### src/rtl/burst_pkg.sv
// Shared types, default sizing and helpers for the burst address generator.
// Latency: n/a (declarations only).
// Backpressure: n/a.
package burst_pkg;

    localparam int DEF_ADDR_WIDTH    = 10;
    localparam int DEF_STRIDE_LEN    = 4;
    localparam int DEF_MAX_BURST_LEN = 16;

    typedef enum logic [1:0] {
        FIXED = 2'b00,
        INCR  = 2'b01,
        WRAP  = 2'b10,
        RSVD  = 2'b11
    } burst_mode_e;

    typedef enum logic [1:0] {
        IDLE  = 2'b00,
        CHECK = 2'b01,
        BURST = 2'b10
    } state_e;

    // True for 1, 2, 4, 8 ...; zero is not a power of two.
    function automatic logic is_pow2(input logic [31:0] v);
        return (v != 32'd0) && ((v & (v - 32'd1)) == 32'd0);
    endfunction

endpackage

### src/rtl/burst_addr_gen_if.sv
// Request and beat-address handshake bundle between controller, generator and SRAM port.
// Latency: n/a (wires only).
// Backpressure: valid/ready on both the request and the address stream.
interface burst_addr_gen_if #(
    parameter int ADDR_WIDTH    = burst_pkg::DEF_ADDR_WIDTH,
    parameter int STRIDE_LEN    = burst_pkg::DEF_STRIDE_LEN,
    parameter int MAX_BURST_LEN = burst_pkg::DEF_MAX_BURST_LEN
);
    localparam int LEN_WIDTH = $clog2(MAX_BURST_LEN) + 1;

    logic                  req_valid;
    logic                  req_ready;
    logic [ADDR_WIDTH-1:0] req_addr;
    logic [LEN_WIDTH-1:0]  req_len;
    logic [STRIDE_LEN-1:0] req_stride;
    logic [1:0]            req_mode;
    logic                  addr_valid;
    logic                  addr_ready;
    logic [ADDR_WIDTH-1:0] addr_out;
    logic                  addr_last;
    logic                  busy;
    logic                  err;

    // Generator side.
    modport slave (
        input  req_valid, req_addr, req_len, req_stride, req_mode, addr_ready,
        output req_ready, addr_valid, addr_out, addr_last, busy, err
    );

    // Controller / downstream side.
    modport master (
        output req_valid, req_addr, req_len, req_stride, req_mode, addr_ready,
        input  req_ready, addr_valid, addr_out, addr_last, busy, err
    );

endinterface

### src/rtl/burst_addr_next.sv
// Combinational next-beat address for FIXED / INCR / WRAP bursts.
// Latency: zero cycles (pure logic).
// Backpressure: none; the caller decides when to take the result.
module burst_addr_next
    import burst_pkg::*;
#(
    parameter int ADDR_WIDTH    = DEF_ADDR_WIDTH,
    parameter int STRIDE_LEN    = DEF_STRIDE_LEN,
    parameter int MAX_BURST_LEN = DEF_MAX_BURST_LEN
) (
    input  burst_mode_e                       mode,
    input  logic [ADDR_WIDTH-1:0]             cur,
    input  logic [STRIDE_LEN-1:0]             stride,
    input  logic [$clog2(MAX_BURST_LEN):0]    len,
    output logic [ADDR_WIDTH-1:0]             next
);
    localparam int LEN_WIDTH = $clog2(MAX_BURST_LEN) + 1;
    // Window product must hold both len*stride and the 2^ADDR_WIDTH limit.
    localparam int PW = ((ADDR_WIDTH + 1) > (LEN_WIDTH + STRIDE_LEN)) ?
                        (ADDR_WIDTH + 1) : (LEN_WIDTH + STRIDE_LEN);
    localparam logic [PW-1:0] SPACE = PW'(1) << ADDR_WIDTH;

    logic [PW-1:0]         w_len_x;
    logic [PW-1:0]         w_stride_x;
    logic [PW-1:0]         w_win;
    logic [ADDR_WIDTH-1:0] w_sum;
    logic [ADDR_WIDTH-1:0] w_mask;

    assign w_len_x    = PW'(len);
    assign w_stride_x = PW'(stride);
    assign w_win      = w_len_x * w_stride_x;
    assign w_sum      = cur + ADDR_WIDTH'(stride);
    assign w_mask     = ADDR_WIDTH'(w_win - PW'(1));

    // Select the per-mode update; a window larger than the address space degrades to INCR.
    always_comb begin
        next = cur;
        case (mode)
            FIXED: next = cur;
            INCR:  next = w_sum;
            WRAP: begin
                if (w_win > SPACE) begin
                    next = w_sum;
                end else begin
                    next = (cur & ~w_mask) | (w_sum & w_mask);
                end
            end
            default: next = cur;
        endcase
    end

endmodule

### src/rtl/burst_addr_gen.sv
// Burst address generator: one request in, one address per beat out (FIXED/INCR/WRAP).
// Latency: first beat valid 2 cycles after the request handshake; one idle cycle between bursts.
// Backpressure: beat outputs hold while addr_ready=0; req_ready only high in IDLE.
// Optional stats counters enabled by defining BURST_ADDR_GEN_STATS_EN.
module burst_addr_gen
    import burst_pkg::*;
#(
    parameter int ADDR_WIDTH    = DEF_ADDR_WIDTH,
    parameter int STRIDE_LEN    = DEF_STRIDE_LEN,
    parameter int MAX_BURST_LEN = DEF_MAX_BURST_LEN
) (
    input  logic        clk,
    input  logic        rstn,
`ifdef BURST_ADDR_GEN_STATS_EN
    input  logic        stat_clr,
    output logic [15:0] stat_bursts,
    output logic [15:0] stat_errors,
`endif
    burst_addr_gen_if.slave bus
);
    localparam int LEN_WIDTH = $clog2(MAX_BURST_LEN) + 1;

    state_e                r_state;
    state_e                w_state_nxt;
    logic [ADDR_WIDTH-1:0] r_start;
    logic [ADDR_WIDTH-1:0] r_addr;
    logic [LEN_WIDTH-1:0]  r_len;
    logic [LEN_WIDTH-1:0]  r_cnt;
    logic [STRIDE_LEN-1:0] r_stride;
    burst_mode_e           r_mode;

    logic                  w_accept;
    logic                  w_load;
    logic                  w_beat;
    logic                  w_err;
    logic                  w_illegal;
    logic                  w_last;
    logic [ADDR_WIDTH-1:0] w_next;

    // A latched request is rejected on bad length, reserved mode, or a non-power-of-two wrap window.
    assign w_illegal = (r_len == '0) ||
                       (r_len > LEN_WIDTH'(MAX_BURST_LEN)) ||
                       (r_mode == RSVD) ||
                       ((r_mode == WRAP) &&
                        (!is_pow2(32'(r_len)) || !is_pow2(32'(r_stride))));

    assign w_last = (r_state == BURST) && (r_cnt == '0);

    burst_addr_next #(
        .ADDR_WIDTH   (ADDR_WIDTH),
        .STRIDE_LEN   (STRIDE_LEN),
        .MAX_BURST_LEN(MAX_BURST_LEN)
    ) u_next (
        .mode  (r_mode),
        .cur   (r_addr),
        .stride(r_stride),
        .len   (r_len),
        .next  (w_next)
    );

    // State register.
    always_ff @(posedge clk or negedge rstn) begin
        if (!rstn) begin
            r_state <= IDLE;
        end else begin
            r_state <= w_state_nxt;
        end
    end

    // Next-state and handshake decode.
    always_comb begin
        w_state_nxt    = r_state;
        w_accept       = 1'b0;
        w_load         = 1'b0;
        w_beat         = 1'b0;
        w_err          = 1'b0;
        bus.req_ready  = 1'b0;
        bus.addr_valid = 1'b0;
        bus.busy       = 1'b0;
        case (r_state)
            IDLE: begin
                bus.req_ready = 1'b1;
                if (bus.req_valid) begin
                    w_accept    = 1'b1;
                    w_state_nxt = CHECK;
                end
            end
            CHECK: begin
                bus.busy = 1'b1;
                if (w_illegal) begin
                    w_err       = 1'b1;
                    w_state_nxt = IDLE;
                end else begin
                    w_load      = 1'b1;
                    w_state_nxt = BURST;
                end
            end
            BURST: begin
                bus.busy       = 1'b1;
                bus.addr_valid = 1'b1;
                if (bus.addr_ready) begin
                    w_beat = 1'b1;
                    if (r_cnt == '0) begin
                        w_state_nxt = IDLE;
                    end
                end
            end
            default: w_state_nxt = IDLE;
        endcase
    end

    // Request capture, beat address and remaining-beat counter.
    always_ff @(posedge clk or negedge rstn) begin
        if (!rstn) begin
            r_start  <= '0;
            r_addr   <= '0;
            r_len    <= '0;
            r_cnt    <= '0;
            r_stride <= '0;
            r_mode   <= FIXED;
        end else begin
            if (w_accept) begin
                r_start  <= bus.req_addr;
                r_len    <= bus.req_len;
                r_stride <= bus.req_stride;
                r_mode   <= burst_mode_e'(bus.req_mode);
            end
            if (w_load) begin
                r_addr <= r_start;
                r_cnt  <= r_len - LEN_WIDTH'(1);
            end else if (w_beat) begin
                r_addr <= w_next;
                r_cnt  <= r_cnt - LEN_WIDTH'(1);
            end
        end
    end

    assign bus.addr_out  = r_addr;
    assign bus.addr_last = w_last;
    assign bus.err       = w_err;

`ifdef BURST_ADDR_GEN_STATS_EN
    logic [15:0] r_stat_bursts;
    logic [15:0] r_stat_errors;

    // Saturating completion and error counters; a clear beats a same-cycle increment.
    always_ff @(posedge clk or negedge rstn) begin
        if (!rstn) begin
            r_stat_bursts <= '0;
            r_stat_errors <= '0;
        end else if (stat_clr) begin
            r_stat_bursts <= '0;
            r_stat_errors <= '0;
        end else begin
            if (w_beat && w_last && (r_stat_bursts != 16'hFFFF)) begin
                r_stat_bursts <= r_stat_bursts + 16'd1;
            end
            if (w_err && (r_stat_errors != 16'hFFFF)) begin
                r_stat_errors <= r_stat_errors + 16'd1;
            end
        end
    end

    assign stat_bursts = r_stat_bursts;
    assign stat_errors = r_stat_errors;
`endif

endmodule

### src/flat_wrapper.sv
// flat-port wrapper written by rule: the top's interface ports become plain ports
module burst_addr_gen_flat import burst_pkg::*;
#(
    parameter int ADDR_WIDTH    = DEF_ADDR_WIDTH,
    parameter int STRIDE_LEN    = DEF_STRIDE_LEN,
    parameter int MAX_BURST_LEN = DEF_MAX_BURST_LEN
)
  (clk, rstn, bus_req_valid, bus_req_addr, bus_req_len, bus_req_stride, bus_req_mode, bus_addr_ready, bus_req_ready, bus_addr_valid, bus_addr_out, bus_addr_last, bus_busy, bus_err);
  burst_addr_gen_if #(.ADDR_WIDTH(ADDR_WIDTH), .STRIDE_LEN(STRIDE_LEN), .MAX_BURST_LEN(MAX_BURST_LEN)) bus_i ();
  input  logic clk;
  input  logic rstn;
  input wire logic [$bits(bus_i.req_valid)-1:0] bus_req_valid;
  input wire logic [$bits(bus_i.req_addr)-1:0] bus_req_addr;
  input wire logic [$bits(bus_i.req_len)-1:0] bus_req_len;
  input wire logic [$bits(bus_i.req_stride)-1:0] bus_req_stride;
  input wire logic [$bits(bus_i.req_mode)-1:0] bus_req_mode;
  input wire logic [$bits(bus_i.addr_ready)-1:0] bus_addr_ready;
  output wire logic [$bits(bus_i.req_ready)-1:0] bus_req_ready;
  output wire logic [$bits(bus_i.addr_valid)-1:0] bus_addr_valid;
  output wire logic [$bits(bus_i.addr_out)-1:0] bus_addr_out;
  output wire logic [$bits(bus_i.addr_last)-1:0] bus_addr_last;
  output wire logic [$bits(bus_i.busy)-1:0] bus_busy;
  output wire logic [$bits(bus_i.err)-1:0] bus_err;
  assign bus_i.req_valid = bus_req_valid;
  assign bus_i.req_addr = bus_req_addr;
  assign bus_i.req_len = bus_req_len;
  assign bus_i.req_stride = bus_req_stride;
  assign bus_i.req_mode = bus_req_mode;
  assign bus_i.addr_ready = bus_addr_ready;
  assign bus_req_ready = bus_i.req_ready;
  assign bus_addr_valid = bus_i.addr_valid;
  assign bus_addr_out = bus_i.addr_out;
  assign bus_addr_last = bus_i.addr_last;
  assign bus_busy = bus_i.busy;
  assign bus_err = bus_i.err;
  burst_addr_gen #(.ADDR_WIDTH(ADDR_WIDTH), .STRIDE_LEN(STRIDE_LEN), .MAX_BURST_LEN(MAX_BURST_LEN)) u_core (.clk(clk), .rstn(rstn), .bus(bus_i));
endmodule
### config.mk
export PLATFORM = asap7
export DESIGN_NAME = burst_addr_gen_flat
export DESIGN_NICKNAME = d
export VERILOG_FILES = /design/src/rtl/burst_pkg.sv /design/src/rtl/burst_addr_gen_if.sv /design/src/rtl/burst_addr_next.sv /design/src/rtl/burst_addr_gen.sv /design/src/flat_wrapper.sv
export SDC_FILE = /design/constraint.sdc
export NUM_CORES = 1
export LEC_CHECK = 0
export BUFFER_PORTS_ARGS = -buffer_cell BUFx2_ASAP7_75t_R
export CELL_PAD_IN_SITES_DETAIL_PLACEMENT = 0
export CELL_PAD_IN_SITES_GLOBAL_PLACEMENT = 1
export CORE_UTILIZATION = 37
export CORNER = WC
export CTS_CLUSTER_DIAMETER = 25
export DETAILED_ROUTE_END_ITERATION = 6
export PLACE_DENSITY_LB_ADDON = 0.3
export SLEW_MARGIN = 25
export SYNTH_ARGS = -nofsm -noshare
export SYNTH_HDL_FRONTEND = slang
export SYNTH_SLANG_ARGS = --single-unit
### constraint.sdc
# times in ps, capacitances in fF
create_clock -name clk -period 2110 [get_ports clk]
set_input_delay 316.5 -clock clk [delete_from_list [all_inputs] [get_ports clk]]
set_output_delay 316.5 -clock clk [all_outputs]
set_load 0.5 [all_outputs]
### asap7_excerpts/config.mk
# Some lines of asap7/config.mk
# The design's config.mk overrides what is set with ?=.
export DONT_USE_CELLS          = *x1p*_ASAP7* *xp*_ASAP7*
export DONT_USE_CELLS          += SDF* ICG*
export MIN_ROUTING_LAYER       ?= M2
export MIN_CLK_ROUTING_LAYER   ?= M4
export MAX_ROUTING_LAYER       ?= M7
### asap7_excerpts/tech.lef
# Some lines of asap7/lef/asap7_tech_1x_201209.lef
LAYER M2
  TYPE ROUTING ;
  DIRECTION HORIZONTAL ;
  WIDTH 0.018 ;
  PITCH 0.045 0.036 ;
END M2
LAYER M3
  TYPE ROUTING ;
  DIRECTION VERTICAL ;
  PITCH 0.036 ;
  WIDTH 0.018 ;
END M3
LAYER M4
  TYPE ROUTING ;
  DIRECTION HORIZONTAL ;
  PITCH 0.048 ;
  WIDTH 0.024 ;
END M4
LAYER M5
  TYPE ROUTING ;
  DIRECTION VERTICAL ;
  PITCH 0.048 ;
  WIDTH 0.024 ;
END M5
LAYER M6
  TYPE ROUTING ;
  DIRECTION HORIZONTAL ;
  PITCH 0.064 ;
  WIDTH 0.032 ;
END M6
LAYER M7
  TYPE ROUTING ;
  DIRECTION VERTICAL ;
  PITCH 0.064 ;
  WIDTH 0.032 ;
  TYPE ROUTING ;
  DIRECTION VERTICAL ;
END M7
# Some lines of asap7/lef/asap7sc7p5t_28_R_1x_220121a.lef
SITE asap7sc7p5t
  CLASS CORE ;
  SIZE 0.054 BY 0.270 ;
END asap7sc7p5t
### asap7_excerpts/setRC.tcl
# Some lines of asap7/setRC.tcl
# Resistance in kohm and capacitance in fF, per um of wire. Final timing uses extracted values instead.
set_layer_rc -layer M2 -resistance 4.62311E-02 -capacitance 1.84542E-01
set_layer_rc -layer M3 -resistance 3.63251E-02 -capacitance 1.53955E-01
set_layer_rc -layer M4 -resistance 2.03083E-02 -capacitance 1.89434E-01
set_layer_rc -layer M5 -resistance 1.93005E-02 -capacitance 1.71593E-01
set_layer_rc -layer M6 -resistance 1.18619E-02 -capacitance 1.76146E-01
set_layer_rc -layer M7 -resistance 1.25311E-02 -capacitance 1.47030E-01
set_wire_rc -signal -resistance 3.23151E-02 -capacitance 1.73323E-01
set_wire_rc -clock -resistance 5.13971E-02 -capacitance 1.44549E-01
### asap7_excerpts/cells.lib
/* Parts of the Liberty data used for synthesis and timing (excerpt, values as in the source).
   Cells: for some kinds of gate, the type with the most instances after synthesis of run 1. It also
   covers part of the worst setup path after synthesis of run 1. Delay tables are given for some
   arcs of that path, cut to the rows and columns near its slews and loads. Where several tables fit
   an arc's edges, the slowest sets its delay; tables that set no delay on this path are left out.
   Units and nominal conditions, the same in each file, are given once. Everything else is left out.
   */
/* asap7/lib/NLDM/asap7sc7p5t_AO_RVT_SS_nldm_211120.lib.gz */
library (asap7sc7p5t_AO_RVT_SS_nldm_211120) {
  delay_model : table_lookup;
  capacitive_load_unit (1,ff);
  leakage_power_unit : "1pW";
  time_unit : "1ps";
  voltage_unit : "1V";
  nom_temperature : 100;
  nom_voltage : 0.63;
  operating_conditions (PVT_0P63V_100C) {
    process : 1;
    temperature : 100;
    voltage : 0.63;
  }
  cell (AO21x1_ASAP7_75t_R) {
    area : 0.08748;
    leakage_power () {
      value : 1595.57;
    }
    pin (Y) {
      direction : output;
      function : "(A1 * A2) + (B)";
      max_capacitance : 46.08;
    }
    pin (A1) {
      direction : input;
      capacitance : 0.514506;
      rise_capacitance : 0.514506;
      fall_capacitance : 0.50706;
    }
    pin (A2) {
      direction : input;
      capacitance : 0.528252;
      rise_capacitance : 0.528014;
      fall_capacitance : 0.528252;
    }
    pin (B) {
      direction : input;
      capacitance : 0.529141;
      rise_capacitance : 0.525341;
      fall_capacitance : 0.529141;
    }
  }
}
/* asap7/lib/NLDM/asap7sc7p5t_INVBUF_RVT_SS_nldm_220122.lib.gz */
library (asap7sc7p5t_INVBUF_RVT_SS_nldm_211120) {
  lu_table_template (delay_template_7x7_x1) {
    variable_1 : input_net_transition;
    variable_2 : total_output_net_capacitance;
  }
  cell (BUFx6f_ASAP7_75t_R) {
    area : 0.1458;
    pin (Y) {
      direction : output;
      function : "A";
      max_capacitance : 184.32;
      timing () {
        related_pin : "A";
        timing_sense : positive_unate;
        timing_type : combinational;
        cell_fall (delay_template_7x7_x1) {
          index_1 ("40, 80, 160");
          index_2 ("2.88, 5.76, 11.52");
          values ( \
            "35.6888, 39.0962, 44.7122", \
            "45.8207, 49.4843, 55.4354", \
            "59.1864, 63.2342, 69.599" \
          );
        }
      }
    }
    pin (A) {
      direction : input;
      capacitance : 1.11924;
      rise_capacitance : 1.11924;
      fall_capacitance : 1.11802;
    }
  }
  cell (INVx1_ASAP7_75t_R) {
    area : 0.04374;
    pin (Y) {
      direction : output;
      function : "!A";
      max_capacitance : 46.08;
      timing () {
        related_pin : "A";
        timing_sense : negative_unate;
        timing_type : combinational;
        cell_rise (delay_template_7x7_x1) {
          index_1 ("10, 20, 40");
          index_2 ("0.72, 1.44, 2.88");
          values ( \
            "11.7055, 16.4251, 25.6911", \
            "15.21, 20.0288, 29.3156", \
            "20.1677, 26.8262, 36.9058" \
          );
        }
      }
    }
    pin (A) {
      direction : input;
      capacitance : 0.578766;
      rise_capacitance : 0.578766;
      fall_capacitance : 0.578112;
    }
  }
}
/* asap7/lib/NLDM/asap7sc7p5t_OA_RVT_SS_nldm_211120.lib.gz */
library (asap7sc7p5t_OA_RVT_SS_nldm_211120) {
  lu_table_template (delay_template_7x7_x1) {
    variable_1 : input_net_transition;
    variable_2 : total_output_net_capacitance;
  }
  cell (OA211x2_ASAP7_75t_R) {
    area : 0.11664;
    pin (Y) {
      direction : output;
      function : "(A1 * B * C) + (A2 * B * C)";
      max_capacitance : 92.16;
      timing () {
        related_pin : "C";
        timing_sense : positive_unate;
        timing_type : combinational;
        when : "(A1 * A2 * B)";
        cell_fall (delay_template_7x7_x1) {
          index_1 ("10, 20");
          index_2 ("1.44, 2.88");
          values ( \
            "56.8892, 63.1709", \
            "60.2558, 66.5479" \
          );
        }
      }
    }
    pin (A1) {
      direction : input;
      capacitance : 0.452518;
      rise_capacitance : 0.450054;
      fall_capacitance : 0.452518;
    }
    pin (A2) {
      direction : input;
      capacitance : 0.481403;
      rise_capacitance : 0.481403;
      fall_capacitance : 0.480953;
    }
    pin (B) {
      direction : input;
      capacitance : 0.364942;
      rise_capacitance : 0.364942;
      fall_capacitance : 0.359935;
    }
    pin (C) {
      direction : input;
      capacitance : 0.375156;
      rise_capacitance : 0.375156;
      fall_capacitance : 0.368269;
    }
  }
}
/* asap7/lib/NLDM/asap7sc7p5t_SEQ_RVT_SS_nldm_220123.lib */
library (asap7sc7p5t_SEQ_RVT_SS_nldm_220123) {
  cell (DFFASRHQNx1_ASAP7_75t_R) {
    area : 0.37908;
    leakage_power () {
      value : 4004.39;
    }
    pin (QN) {
      direction : output;
      function : "IQN";
      max_capacitance : 46.08;
    }
    pin (CLK) {
      direction : input;
      capacitance : 0.433982;
      rise_capacitance : 0.433982;
      fall_capacitance : 0.433396;
    }
    pin (D) {
      direction : input;
      capacitance : 0.527811;
      rise_capacitance : 0.527811;
      fall_capacitance : 0.521693;
    }
    pin (RESETN) {
      direction : input;
      capacitance : 0.704025;
      rise_capacitance : 0.704025;
      fall_capacitance : 0.701066;
    }
    pin (SETN) {
      direction : input;
      capacitance : 1.02641;
      rise_capacitance : 1.02641;
      fall_capacitance : 1.0259;
    }
    ff (IQN,IQNN) {
      clear : "!SETN";
      clocked_on : "CLK";
      next_state : "!D";
      preset : "!RESETN";
    }
  }
}
/* asap7/lib/NLDM/asap7sc7p5t_SIMPLE_RVT_SS_nldm_211120.lib.gz */
library (asap7sc7p5t_SIMPLE_RVT_SS_nldm_211120) {
  lu_table_template (delay_template_7x7_x1) {
    variable_1 : input_net_transition;
    variable_2 : total_output_net_capacitance;
  }
  cell (FAx1_ASAP7_75t_R) {
    area : 0.20412;
    pin (CON) {
      direction : output;
      function : "(!A * !B) + (!A * !CI) + (!B * !CI)";
      max_capacitance : 46.08;
    }
    pin (SN) {
      direction : output;
      function : "(A * B * !CI) + (A * !B * CI) + (!A * B * CI) + (!A * !B * !CI)";
      max_capacitance : 46.08;
      timing () {
        related_pin : "B";
        timing_sense : non_unate;
        timing_type : combinational;
        cell_fall (delay_template_7x7_x1) {
          index_1 ("20, 40, 80");
          index_2 ("2.88, 5.76");
          values ( \
            "127.635, 214.255", \
            "132.965, 219.798", \
            "144.826, 231.718" \
          );
        }
      }
    }
    pin (A) {
      direction : input;
      capacitance : 1.68142;
      rise_capacitance : 1.68142;
      fall_capacitance : 1.67812;
    }
    pin (B) {
      direction : input;
      capacitance : 1.83977;
      rise_capacitance : 1.83875;
      fall_capacitance : 1.83977;
    }
    pin (CI) {
      direction : input;
      capacitance : 1.3961;
      rise_capacitance : 1.3915;
      fall_capacitance : 1.3961;
    }
  }
  cell (NAND2x2_ASAP7_75t_R) {
    area : 0.1458;
    pin (Y) {
      direction : output;
      function : "(!A) + (!B)";
      max_capacitance : 92.16;
      timing () {
        related_pin : "B";
        timing_sense : negative_unate;
        timing_type : combinational;
        cell_rise (delay_template_7x7_x1) {
          index_1 ("20, 40");
          index_2 ("2.88, 5.76, 11.52");
          values ( \
            "22.496, 32.0957, 50.7864", \
            "29.5775, 39.4848, 58.0699" \
          );
        }
      }
    }
    pin (A) {
      direction : input;
      capacitance : 1.79122;
      rise_capacitance : 1.79122;
      fall_capacitance : 1.73033;
    }
    pin (B) {
      direction : input;
      capacitance : 1.91095;
      rise_capacitance : 1.91095;
      fall_capacitance : 1.90864;
    }
  }
  cell (NOR2x1_ASAP7_75t_R) {
    area : 0.08748;
    leakage_power () {
      value : 1352.53;
    }
    pin (Y) {
      direction : output;
      function : "(!A * !B)";
      max_capacitance : 46.08;
    }
    pin (A) {
      direction : input;
      capacitance : 0.940205;
      rise_capacitance : 0.913092;
      fall_capacitance : 0.940205;
    }
    pin (B) {
      direction : input;
      capacitance : 0.955654;
      rise_capacitance : 0.955654;
      fall_capacitance : 0.953931;
    }
  }
  cell (OR4x1_ASAP7_75t_R) {
    area : 0.10206;
    pin (Y) {
      direction : output;
      function : "(A) + (B) + (C) + (D)";
      max_capacitance : 46.08;
      timing () {
        related_pin : "A";
        timing_sense : positive_unate;
        timing_type : combinational;
        cell_fall (delay_template_7x7_x1) {
          index_1 ("20, 40");
          index_2 ("0.72, 1.44, 2.88");
          values ( \
            "52.3696, 58.6737, 68.78", \
            "57.2389, 63.5329, 73.6193" \
          );
        }
      }
    }
    pin (A) {
      direction : input;
      capacitance : 0.553988;
      rise_capacitance : 0.553988;
      fall_capacitance : 0.55117;
    }
    pin (B) {
      direction : input;
      capacitance : 0.50988;
      rise_capacitance : 0.503481;
      fall_capacitance : 0.50988;
    }
    pin (C) {
      direction : input;
      capacitance : 0.505853;
      rise_capacitance : 0.497947;
      fall_capacitance : 0.505853;
    }
    pin (D) {
      direction : input;
      capacitance : 0.524946;
      rise_capacitance : 0.515291;
      fall_capacitance : 0.524946;
    }
  }
  cell (XNOR2x2_ASAP7_75t_R) {
    area : 0.16038;
    pin (Y) {
      direction : output;
      function : "(A * B) + (!A * !B)";
      max_capacitance : 92.16;
      timing () {
        related_pin : "B";
        timing_sense : positive_unate;
        timing_type : combinational;
        when : "A";
        cell_fall (delay_template_7x7_x1) {
          index_1 ("10, 20, 40, 80, 160, 320");
          index_2 ("1.44, 2.88");
          values ( \
            "41.0996, 46.6549", \
            "43.4133, 48.9818", \
            "48.033, 53.5825", \
            "56.0522, 61.7582", \
            "67.5541, 73.6291", \
            "83.1444, 89.8601" \
          );
        }
      }
      timing () {
        related_pin : "B";
        timing_sense : negative_unate;
        timing_type : combinational;
        when : "!A";
        cell_fall (delay_template_7x7_x1) {
          index_1 ("10, 20, 40, 80, 160");
          index_2 ("1.44, 2.88");
          values ( \
            "52.9318, 58.5412", \
            "55.9515, 61.5495", \
            "61.3654, 66.9726", \
            "69.093, 74.6678", \
            "80.7825, 86.3606" \
          );
        }
      }
    }
    pin (A) {
      direction : input;
      capacitance : 0.902191;
      rise_capacitance : 0.901377;
      fall_capacitance : 0.902191;
    }
    pin (B) {
      direction : input;
      capacitance : 0.858791;
      rise_capacitance : 0.858791;
      fall_capacitance : 0.773648;
    }
  }
}
---- The excerpt's cells in the synthesized netlist of run 1 ----
cells by type
  cell type         number  total area (um^2)
  NOR2x1            44      3.849
  AO21x1            41      3.587
  DFFASRHQNx1       38      14.405
  INVx1             33      1.443
  XNOR2x2           22      3.528
  BUFx6f            9       1.312
  FAx1              8       1.633
  OA211x2           8       0.933
  OR4x1             5       0.510
  NAND2x2           2       0.292
  other types (33)  178     19.610
  all cells         388     51.103

---- Slew, load and delay along the worst setup path after synthesis of run 1 ----
No wires, ideal clock.
start of the path
  path type ............................... reg-to-reg
  launch clock arrival .................... 0.0 ps
arcs
  cell type    pins       edge in and out  input transition (ps)  fanout  load (fF)  arc delay (ps)  arrival at the output (ps)
  DFFASRHQNx1  CLK to QN  rise to fall     0.0                    2       2.96       102.6           102.6
  BUFx6f       A to Y     fall to fall     60.8                   7       6.41       45.2            147.8
  BUFx3        A to Y     fall to fall     19.9                   10      7.59       42.3            190.0
  NOR2x1       B to Y     fall to rise     32.3                   1       1.39       24.3            214.3
  FAx1         CI to SN   rise to fall     31.4                   1       0.58       59.2            273.5
  INVx1        A to Y     fall to rise     36.6                   1       1.84       28.4            301.9
  FAx1         B to SN    rise to fall     35.4                   4       3.39       147.0           448.9
  FAx1         B to CON   fall to rise     109.1                  2       1.74       74.4            523.4
  XNOR2x2      B to Y     rise to fall     98.7                   1       0.77       69.2            592.6
  XNOR2x2      B to Y     fall to fall     17.0                   2       1.33       42.3            634.9
  AO211x2      C to Y     fall to fall     18.5                   4       2.83       42.9            677.8
  OR4x1        A to Y     fall to fall     25.7                   2       2.31       66.2            744.0
  NAND2x2      B to Y     fall to rise     38.6                   6       3.54       31.3            775.4
  XNOR2x2      B to Y     rise to fall     36.8                   2       1.68       61.4            836.8
  AO211x2      A2 to Y    fall to fall     20.1                   1       0.37       35.8            872.6
  OA211x2      C to Y     fall to fall     12.3                   1       0.59       53.9            926.5
  BUFx3        A to Y     fall to fall     20.1                   1       0.52       28.0            954.5
end of the path
  arrival ................................. 954.5 ps
  required time ........................... 2099.1 ps
  path slack .............................. 1144.6 ps

==> qor.yml, run 1 <==
status: "completed"
grt_pass1_vias: 3215
start_util: 0.376
avgRoutedWirePerCell_um: 1.78
first_pass_iters: 3
first_iter_violations: 69
ys_async_sr_fraction: 1.00
dpl.hpwl_um: 751
cts_resized: 0
required_ps: 2164
synth_top_area_frac: 0.282
fin_area_um2: 56.9
yosysMostFrequentCell: "NOR2x1"
p_leak_nw: 559
maxCapViolCount: 0
crit_arrival_ps: 1094
rsz0062_at_grt: "no"
ant_nets: 0
grt_usage: 0.0620
vias_per_cell: 6.47
whs_path_depth: 1
power.total_w: 0.000167
synth_seq_area_share: 0.282
hold_buffers: 0
hold_path_class: "flip-flop to flip-flop"
die-area_um2: 189
overflow: 0
reg2reg_depth: 13
max_freq_ghz: 0.962
cts_sinks: 38
post-route-min-period_ps: 1039
portBuffers: 39
die_h_um: 13.8
fp.dieW_um: 13.8
ys_top_cells_by_area: "DFFASRHQNx1, NOR2x1, AO21x1"
syn_avg_cell_area_um2: 0.132
yosys.area.top_type: "DFFASRHQNx1"
startpoint_type: "flip-flop"
fin_util: 0.418
ctsLongestPathBuffers: 2
via_count: 3490
synth.distinct_cells: 43
max-vdd-ir-drop_mv: 0.617
root_buffer: "BUFx4"
synthesis.yosys.warnings: 1
final-setup-viol-count: 0
postSynthCellCount: 388
clock_latency_ps: 83
placed_cells: 527
fin_cells: 539
gp_congestion: 0.557
antennaDiodeCount: 0
critPathMaxFanout: 16
period_share: 0.493
finish.net_count: 485
nFillCells: 733
layout-drive-gt1-share: 0.364
yosys_most_used_dff: "DFFASRHQNx1"
dpl_cell_area_um2: 55.6
slew_headroom: 0.310
tns_ps: 0
wl_um: 961
clk_pin_slew_worst_paths_ps: 37
worst_pin_slew_ps: 221
cts_tree: "built"
ys_ff_latch: 38
core_um2: 136
drc: 0
numCtsBuffers: 5
grt_start_max_net_pins: 34
crit_type: "flip-flop to flip-flop"
htree_levels: 2
cts_post_setup_buffers_inserted: 0
num_rows: 43
area_growth_pct: 11.3
finClkSkew_ps: 6.53
synth.top_cells.by_count: "NOR2x1, AO21x1, DFFASRHQNx1, INVx1, XNOR2x2"
synth_area_um2: 51.1
maxSlewViolCount: 0
endpoint_kind: "flip-flop"
timing.final.hold_violations: 0
pwr_density_cell_nw_per_um2: 2930
grt_first_pass_wirelength_um: 1550
pin_count: 40
power by group:
part | internal [W] | leakage (nW) | switching, W
clock | 0.00000390 | 12.1 | 0.00000612
sequential | 0.0000283 | 88.7 | 0.0000144
combinational | 0.0000592 | 458 | 0.0000542
total | 0.0000913 | 559 | 0.0000747
layout by cell type, fill, tap and decap left out, types with 5 or more instances in the layout:
master       instances
AND2x2              21
AND3x1              14
AO211x2              5
AO21x1              41
AOI21x1              9
BUFx2               46
BUFx4                5
DFFASRHQNx1         38
FAx1                 8
INVx1               33
MAJx2                6
NAND2x1             13
NOR2x1              44
OA211x2              8
OA21x2              10
OAI21x1              5
OR2x2               17
OR3x1               14
OR4x1                5
TIEHIx1             38
XNOR2x2             22
XOR2x2               7
layer usage:
| layer | vias up | wire, um | track usage |
|---|---|---|---|
| M1 | 1390 | - | - |
| M2 | 1955 | 433 | 0.150 |
| M3 | 125 | 457 | 0.122 |
| M4 | 20 | 54 | 0.0186 |
| M5 | 0 | 16 | 0.0106 |
| M6 | 0 | 0 | 0 |
| M7 | - | 0 | 0 |
sequential cells by signal, summed over array words and instances, names as in the netlist:
name                 flops
u_core.r_len             5
u_core.r_state           2
u_core.bus.addr_out     10
u_core.r_mode            2
u_core.r_cnt             5
u_core.r_stride          4
u_core.r_start          10
per-stage QoR:
| step | hold WS, ps | setup slack (ps) |
|---|---|---|
| global route | 86.8 | 1031 |
| detailed placement | 82.0 | 1033 |
| CTS | 82.3 | 1027 |
| global placement | 81.9 | 1057 |
| finish | 81.6 | 1071 |
| floorplan | 79.0 | 1145 |
critical path, cell delays in order, from the launching register on:
cell,delay [ps]
DFFASRHQNx1,184
NOR2x1,66
FAx1,72
INVx1,31
FAx1,161
FAx1,95
XNOR2x2,60
XNOR2x2,56
AO211x2,44
OR4x1,69
NAND2x2,34
AO221x1,55
AO211x2,42
OA211x2,38
final timing paths:
kind                                  from                endpoint  slack (ps)
setup / recovery           u_core.r_len[0]  u_core.bus.addr_out[7]        1071
hold / removal             u_core.r_cnt[3]         u_core.r_cnt[3]          82
setup reg to reg           u_core.r_len[0]  u_core.bus.addr_out[7]        1071
hold reg to reg            u_core.r_cnt[3]         u_core.r_cnt[3]          82
max in group asynchronous             rstn      u_core.r_stride[0]        1721
min in group asynchronous             rstn       u_core.r_state[1]         240
area by class of cell:
| cell class | count | area, um2 | area share |
|---|---|---|---|
| multi-input combinational | 287 | 32.3 | 0.567 |
| clock inverter | 3 | 0.248 | 0.00436 |
| inverter | 33 | 1.44 | 0.0254 |
| clock buffer | 5 | 0.510 | 0.00897 |
| tie | 38 | 1.66 | 0.0292 |
| tap | 86 | 2.51 | 0.0441 |
| timing repair buffer | 49 | 3.85 | 0.0677 |
| sequential | 38 | 14.4 | 0.253 |
cell families after synthesis:
group / count (synthesis) / share of synthesized area
adders and majority gates: 14 / 0.0474
other: 1 / 0.000856
xor gates and xnor gates: 29 / 0.0910
AOI/OAI and AO/OA: 102 / 0.237
and+or+nand+nor: 142 / 0.256
buffers and inverters: 62 / 0.0859
DFF: 38 / 0.282
No activity file was read; power rests on OpenSTA's default activity.
==> run 2, diff against run 1 <==
Clock period 2110 ps to 1050 ps, I/O delays scaled along.
==> run 2 against run 1 <==
Against the previous run: count of clock-buffer cells in the layout is 3 higher; largest power group unchanged; largest cell class unchanged; global-route usage hardly changed; worst setup slack worse by 980 ps; via count is 0.97% higher; wire length is 0.31% lower; highest routed layer unchanged.
==> qor.yml, run 2 (synthesis gave the netlist of run 1 again) <==
fin_cells: 544
fp.dieW_um: 13.8
drc: 0
via_count: 3524
slew_headroom: 0.318
finClkSkew_ps: 4.75
crit_path_max_incr_delay_ps: 159
ctsLongestPathBuffers: 2
root_buffer: "BUFx4"
gp_congestion: 0.568
r2r_slack_ps: 94
wl_um: 958
tns_ps: 0
hold_ws_ps: 74.1
final_common_cell: "BUFx2"
finish.net_count: 490
grt_start_max_net_pins: 32
path_buf_inv: 2
path_delay_family: "adder cells"
timing.rr.start: "u_core.r_stride[2]"
p_leak_nw: 560
numCtsBuffers: 5
critPathMaxFanout: 16
period_share: 0.911
hold_buffers: 0
required_ps: 1104
avgRoutedWirePerCell_um: 1.76
power.total_w: 0.000340
layout-drive-gt1-share: 0.371
mostFrequentLayoutCells: "BUFx2, NOR2x1, AO21x1, DFFASRHQNx1, TIEHIx1"
first_pass_iters: 4
slowest_stage: "FAx1"
grt_pass1_vias: 3237
num_rows: 43
maxSlewViolCount: 0
start_util: 0.376
maxCapViolCount: 0
hold_path_class: "input pin to asynchronous set/reset pin"
portBuffers: 39
startpoint_type: "flip-flop"
cts_sinks: 38
antennaDiodeCount: 0
first_iter_violations: 86
status: "completed"
die-area_um2: 189
worst_pin_slew_ps: 218
overflow: 0
clock_latency_ps: 81
max_freq_ghz: 1.05
vias_per_cell: 6.48
path_depth: 13
pwr_density_cell_nw_per_um2: 5940
crit_chain: "BUFx2 > OR4x1 > INVx1 > FAx1 > FAx1 > XNOR2x2 > XNOR2x2 > AO211x2 > OR4x1 > NAND2x2 > AO221x1 > AO211x2 > OA211x2"
die_h_um: 13.8
post-route-min-period_ps: 956
grt_usage: 0.0621
cts_post_setup_buffers_inserted: 0
htree_levels: 2
r2r_end: "u_core.bus.addr_out[7]"
crit_arrival_ps: 1010
endpoint_kind: "flip-flop"
timing.final.hold_violations: 0
grt_first_pass_wirelength_um: 1560
rsz0062_at_grt: "no"
max-vdd-ir-drop_mv: 1.24
area_growth_pct: 12.1
final-setup-viol-count: 0
dpl.hpwl_um: 766
cts_tree: "built"
pin_count: 40
crit_type: "flip-flop to flip-flop"
placed_cells: 534
ant_nets: 0
cts_resized: 0
core_um2: 136
clk_pin_slew_worst_paths_ps: 35
startpoint: "u_core.r_stride[2]"
crit_path_end: "u_core.bus.addr_out[7]"
reg2reg_depth: 13
==> run 2: metrics by stage <==
step / worst slack [ps] / cell area [um2] / util
global route: 70.1 / 57.3 / 0.421
global placement: 93.9 / 56.1 / 0.412
CTS: 67.3 / 57.1 / 0.420
detailed placement: 72.0 / 56.1 / 0.412
finish: 93.6 / 57.3 / 0.421
floorplan: 84.6 / 52.7 / -
==> run 2: power by group <==
group,switching (W),leakage [nW],internal (W)
clock network,0.0000110,18.2,0.0000142
registers,0.0000167,88.7,0.0000568
logic,0.000122,453,0.000119
total,0.000149,560,0.000190
==> run 2: how the worst min path moves through the flow <==
| stage | to | depth (start not counted) |
|---|---|---|
| 5_1_grt | u_core.r_start[9] | 1 |
| 4_1_cts | u_core.r_start[9] | 1 |
| 6_report | u_core.r_start[9] | 1 |
| 3_5_place_dp | u_core.r_cnt[3] | 1 |
| 2_1_floorplan | u_core.r_cnt[3] | 1 |
| 3_3_place_gp | u_core.r_cnt[3] | 1 |
==> run 2: layout make-up <==
type / instances / area [um2]
clock buffer: 8 / 1.04
fill: 712 / 78.8
inverter: 33 / 1.44
multi-input combinational: 287 / 32.3
sequential: 38 / 14.4
tap: 86 / 2.51
tie: 38 / 1.66
timing repair buffer: 54 / 3.95
==> run 2: per-layer routing <==
layer	share of wire	wire length [um]	global-route usage	vias up
M7	0	0	0	-
M6	0	0	0	0
M5	0.014	13	0.0106	0
M4	0.053	51	0.0172	23
M3	0.48	463	0.123	138
M2	0.45	429	0.152	1963
M1	-	-	-	1400
==> run 2: worst reg2reg max path, stage delays in order (launching register included) <==
cell	delay [ps]
DFFASRHQNx1	101
BUFx2	79
OR4x1	71
INVx1	23
FAx1	159
FAx1	95
XNOR2x2	61
XNOR2x2	56
AO211x2	44
OR4x1	69
NAND2x2	35
AO221x1	56
AO211x2	42
OA211x2	39
==> run 3, diff against run 2 <==
Settings changed: CORE_UTILIZATION 37 to 48.
==> run 3 against run 2 <==
Against the previous run: register-to-register slack lost 24 ps; first-iteration DRC count rose by 8.1%; worst hold slack gained 9.0 ps; sequential share of layout area is 0.48 points higher; via count fell by 0.99%; wire length fell by 5.6%; count of clock-buffer cells in the layout down 3; critical path depth is the same; global-route usage up 1.5 points; largest cell class unchanged.
==> qor.yml, run 3 (synthesis gave the netlist of run 1 again) <==
via_count: 3489
crit_type: "flip-flop to flip-flop"
startpoint: "u_core.r_stride[2]"
slowest_stage: "FAx1"
grt_start_max_net_pins: 39
ant_nets: 0
endpoint_kind: "flip-flop"
drc: 0
htree_levels: 2
cts_post_setup_buffers_inserted: 0
mostFrequentLayoutCells: "BUFx2, NOR2x1, AO21x1, DFFASRHQNx1, TIEHIx1"
finish.net_count: 486
hold_buffers: 0
portBuffers: 39
p_leak_nw: 545
p_clk_frac: 0.052
layout-drive-gt1-share: 0.366
die-area_um2: 152
numCtsBuffers: 5
fp.dieW_um: 12.3
worstHoldStart: "u_core.r_cnt[3]"
hold_path_class: "flip-flop to flip-flop"
vias_per_cell: 6.61
finClkSkew_ps: 9.09
rsz0062_at_grt: "no"
max_freq_ghz: 1.02
clock_latency_ps: 84
cts_sinks: 38
slew_headroom: 0.291
clk_pin_slew_worst_paths_ps: 58
post-route-min-period_ps: 980
dp_worst_setup_slack_ps: 77.8
p_int_w: 0.000180
pin_count: 40
timing.final.hold_violations: 0
area_growth_pct: 9.99
first_pass_iters: 3
crit_chain: "BUFx2 > OR4x1 > INVx1 > FAx1 > FAx1 > XNOR2x2 > XNOR2x2 > AO211x2 > OR4x1 > NAND2x2 > AO221x1 > AO211x2 > OA211x2"
nFillCells: 594
final_common_cell: "BUFx2"
num_rows: 37
swShare: 0.454
wl_um: 904
antennaDiodeCount: 0
maxCapViolCount: 0
start_util: 0.499
status: "completed"
gp_congestion: 0.534
multi_input_area_um2: 32.3
overflow: 0
startpoint_type: "flip-flop"
period_share: 0.934
cts_tree: "built"
switchingPower_w: 0.000150
grt_pass1_vias: 3333
comb_power_share: 0.722
critPathMaxFanout: 16
first_iter_violations: 93
layout_setup_ws_ps: 69.5
grt_usage: 0.0768
tns_ps: 0
die_h_um: 12.3
worst_pin_slew_ps: 227
cts_resized: 0
seqCellArea_um2: 14.4
required_ps: 1108
pwr_density_cell_nw_per_um2: 5880
grt_first_pass_wirelength_um: 1520
p_seq_frac: 0.226
root_buffer: "BUFx2"
crit_arrival_ps: 1038
max-vdd-ir-drop_mv: 1.70
maxSlewViolCount: 0
timing.rr.start: "u_core.r_stride[2]"
avgRoutedWirePerCell_um: 1.71
ctsLongestPathBuffers: 2
crit_path_max_incr_delay_ps: 206
core_um2: 102
final-setup-viol-count: 0
dpl.hpwl_um: 725
[run 3: changes by cell type in the layout (fill, tap and decap cells not counted), sizes merged]
| cell | delta |
|---|---|
| BUF | -7 |
| INV | +3 |
[run 3: final cells by class]
cell class	instances	share of cell area
clock buffers	5	0.00649
clock inverters	3	0.00441
inverters	33	0.0257
multi-input cells	287	0.574
flip-flops and latches	38	0.256
well taps	74	0.0384
tie cells	38	0.0296
repair buffers	50	0.0651
[run 3: path summary, 6_finish.rpt]
| kind | endpoint | slack, ps | cells past startpoint |
|---|---|---|---|
| worst min-delay path | u_core.r_cnt[3] | 83 | 1 |
| worst min register to register | u_core.r_cnt[3] | 83 | 1 |
| worst max-delay path | u_core.bus.addr_out[7] | 70 | 13 |
| max in group asynchronous | u_core.r_start[6] | 910 | 1 |
| worst max register to register | u_core.bus.addr_out[7] | 70 | 13 |
| min in group asynchronous | u_core.r_len[3] | 87 | 1 |
[run 3: critical path: cells and delay by family, from the launching register on]
family,cells,cell delay [ps]
and+or+nand+nor,3,152
AOI/OAI and AO/OA,4,180
buffers and inverters,2,104
DFF,1,102
adders and majority gates,2,299
xor gates and xnor gates,2,117
[run 3: power groups by stage]
stage | clock (W) | combinational, W | sequential, W
after floorplan | 0 | 0.000226 | 0.0000722
after global placement | 0 | 0.000236 | 0.0000756
after detailed placement | 0 | 0.000239 | 0.0000757
after CTS | 0.0000176 | 0.000239 | 0.0000748
after global routing | 0.0000186 | 0.000251 | 0.0000763
final | 0.0000172 | 0.000239 | 0.0000746
[run 3: routing by layer]
| layer | routed length (um) | GRT usage | vias up |
|---|---|---|---|
| M3 | 460 | 0.158 | 128 |
| M4 | 65 | 0.0227 | 23 |
| M1 | - | - | 1392 |
| M2 | 356 | 0.174 | 1946 |
| M5 | 21 | 0.0200 | 0 |
| M7 | 0 | 0 | - |
| M6 | 0 | 0 | 0 |
[run 3: stage by stage]
step                      instances  instance area (um2)  utilization  hold WS, ps  total power [W]
after detailed placement        520                 55.6        0.542         82.3         0.000314
final                           528                 56.2        0.548         83.1         0.000330
after global routing            528                 56.2        0.548         82.0         0.000346
after floorplan                 425                 52.7            -         79.0         0.000298
after global placement          520                 55.6        0.542         83.2         0.000312
after CTS                       528                 56.2        0.548         82.4         0.000332
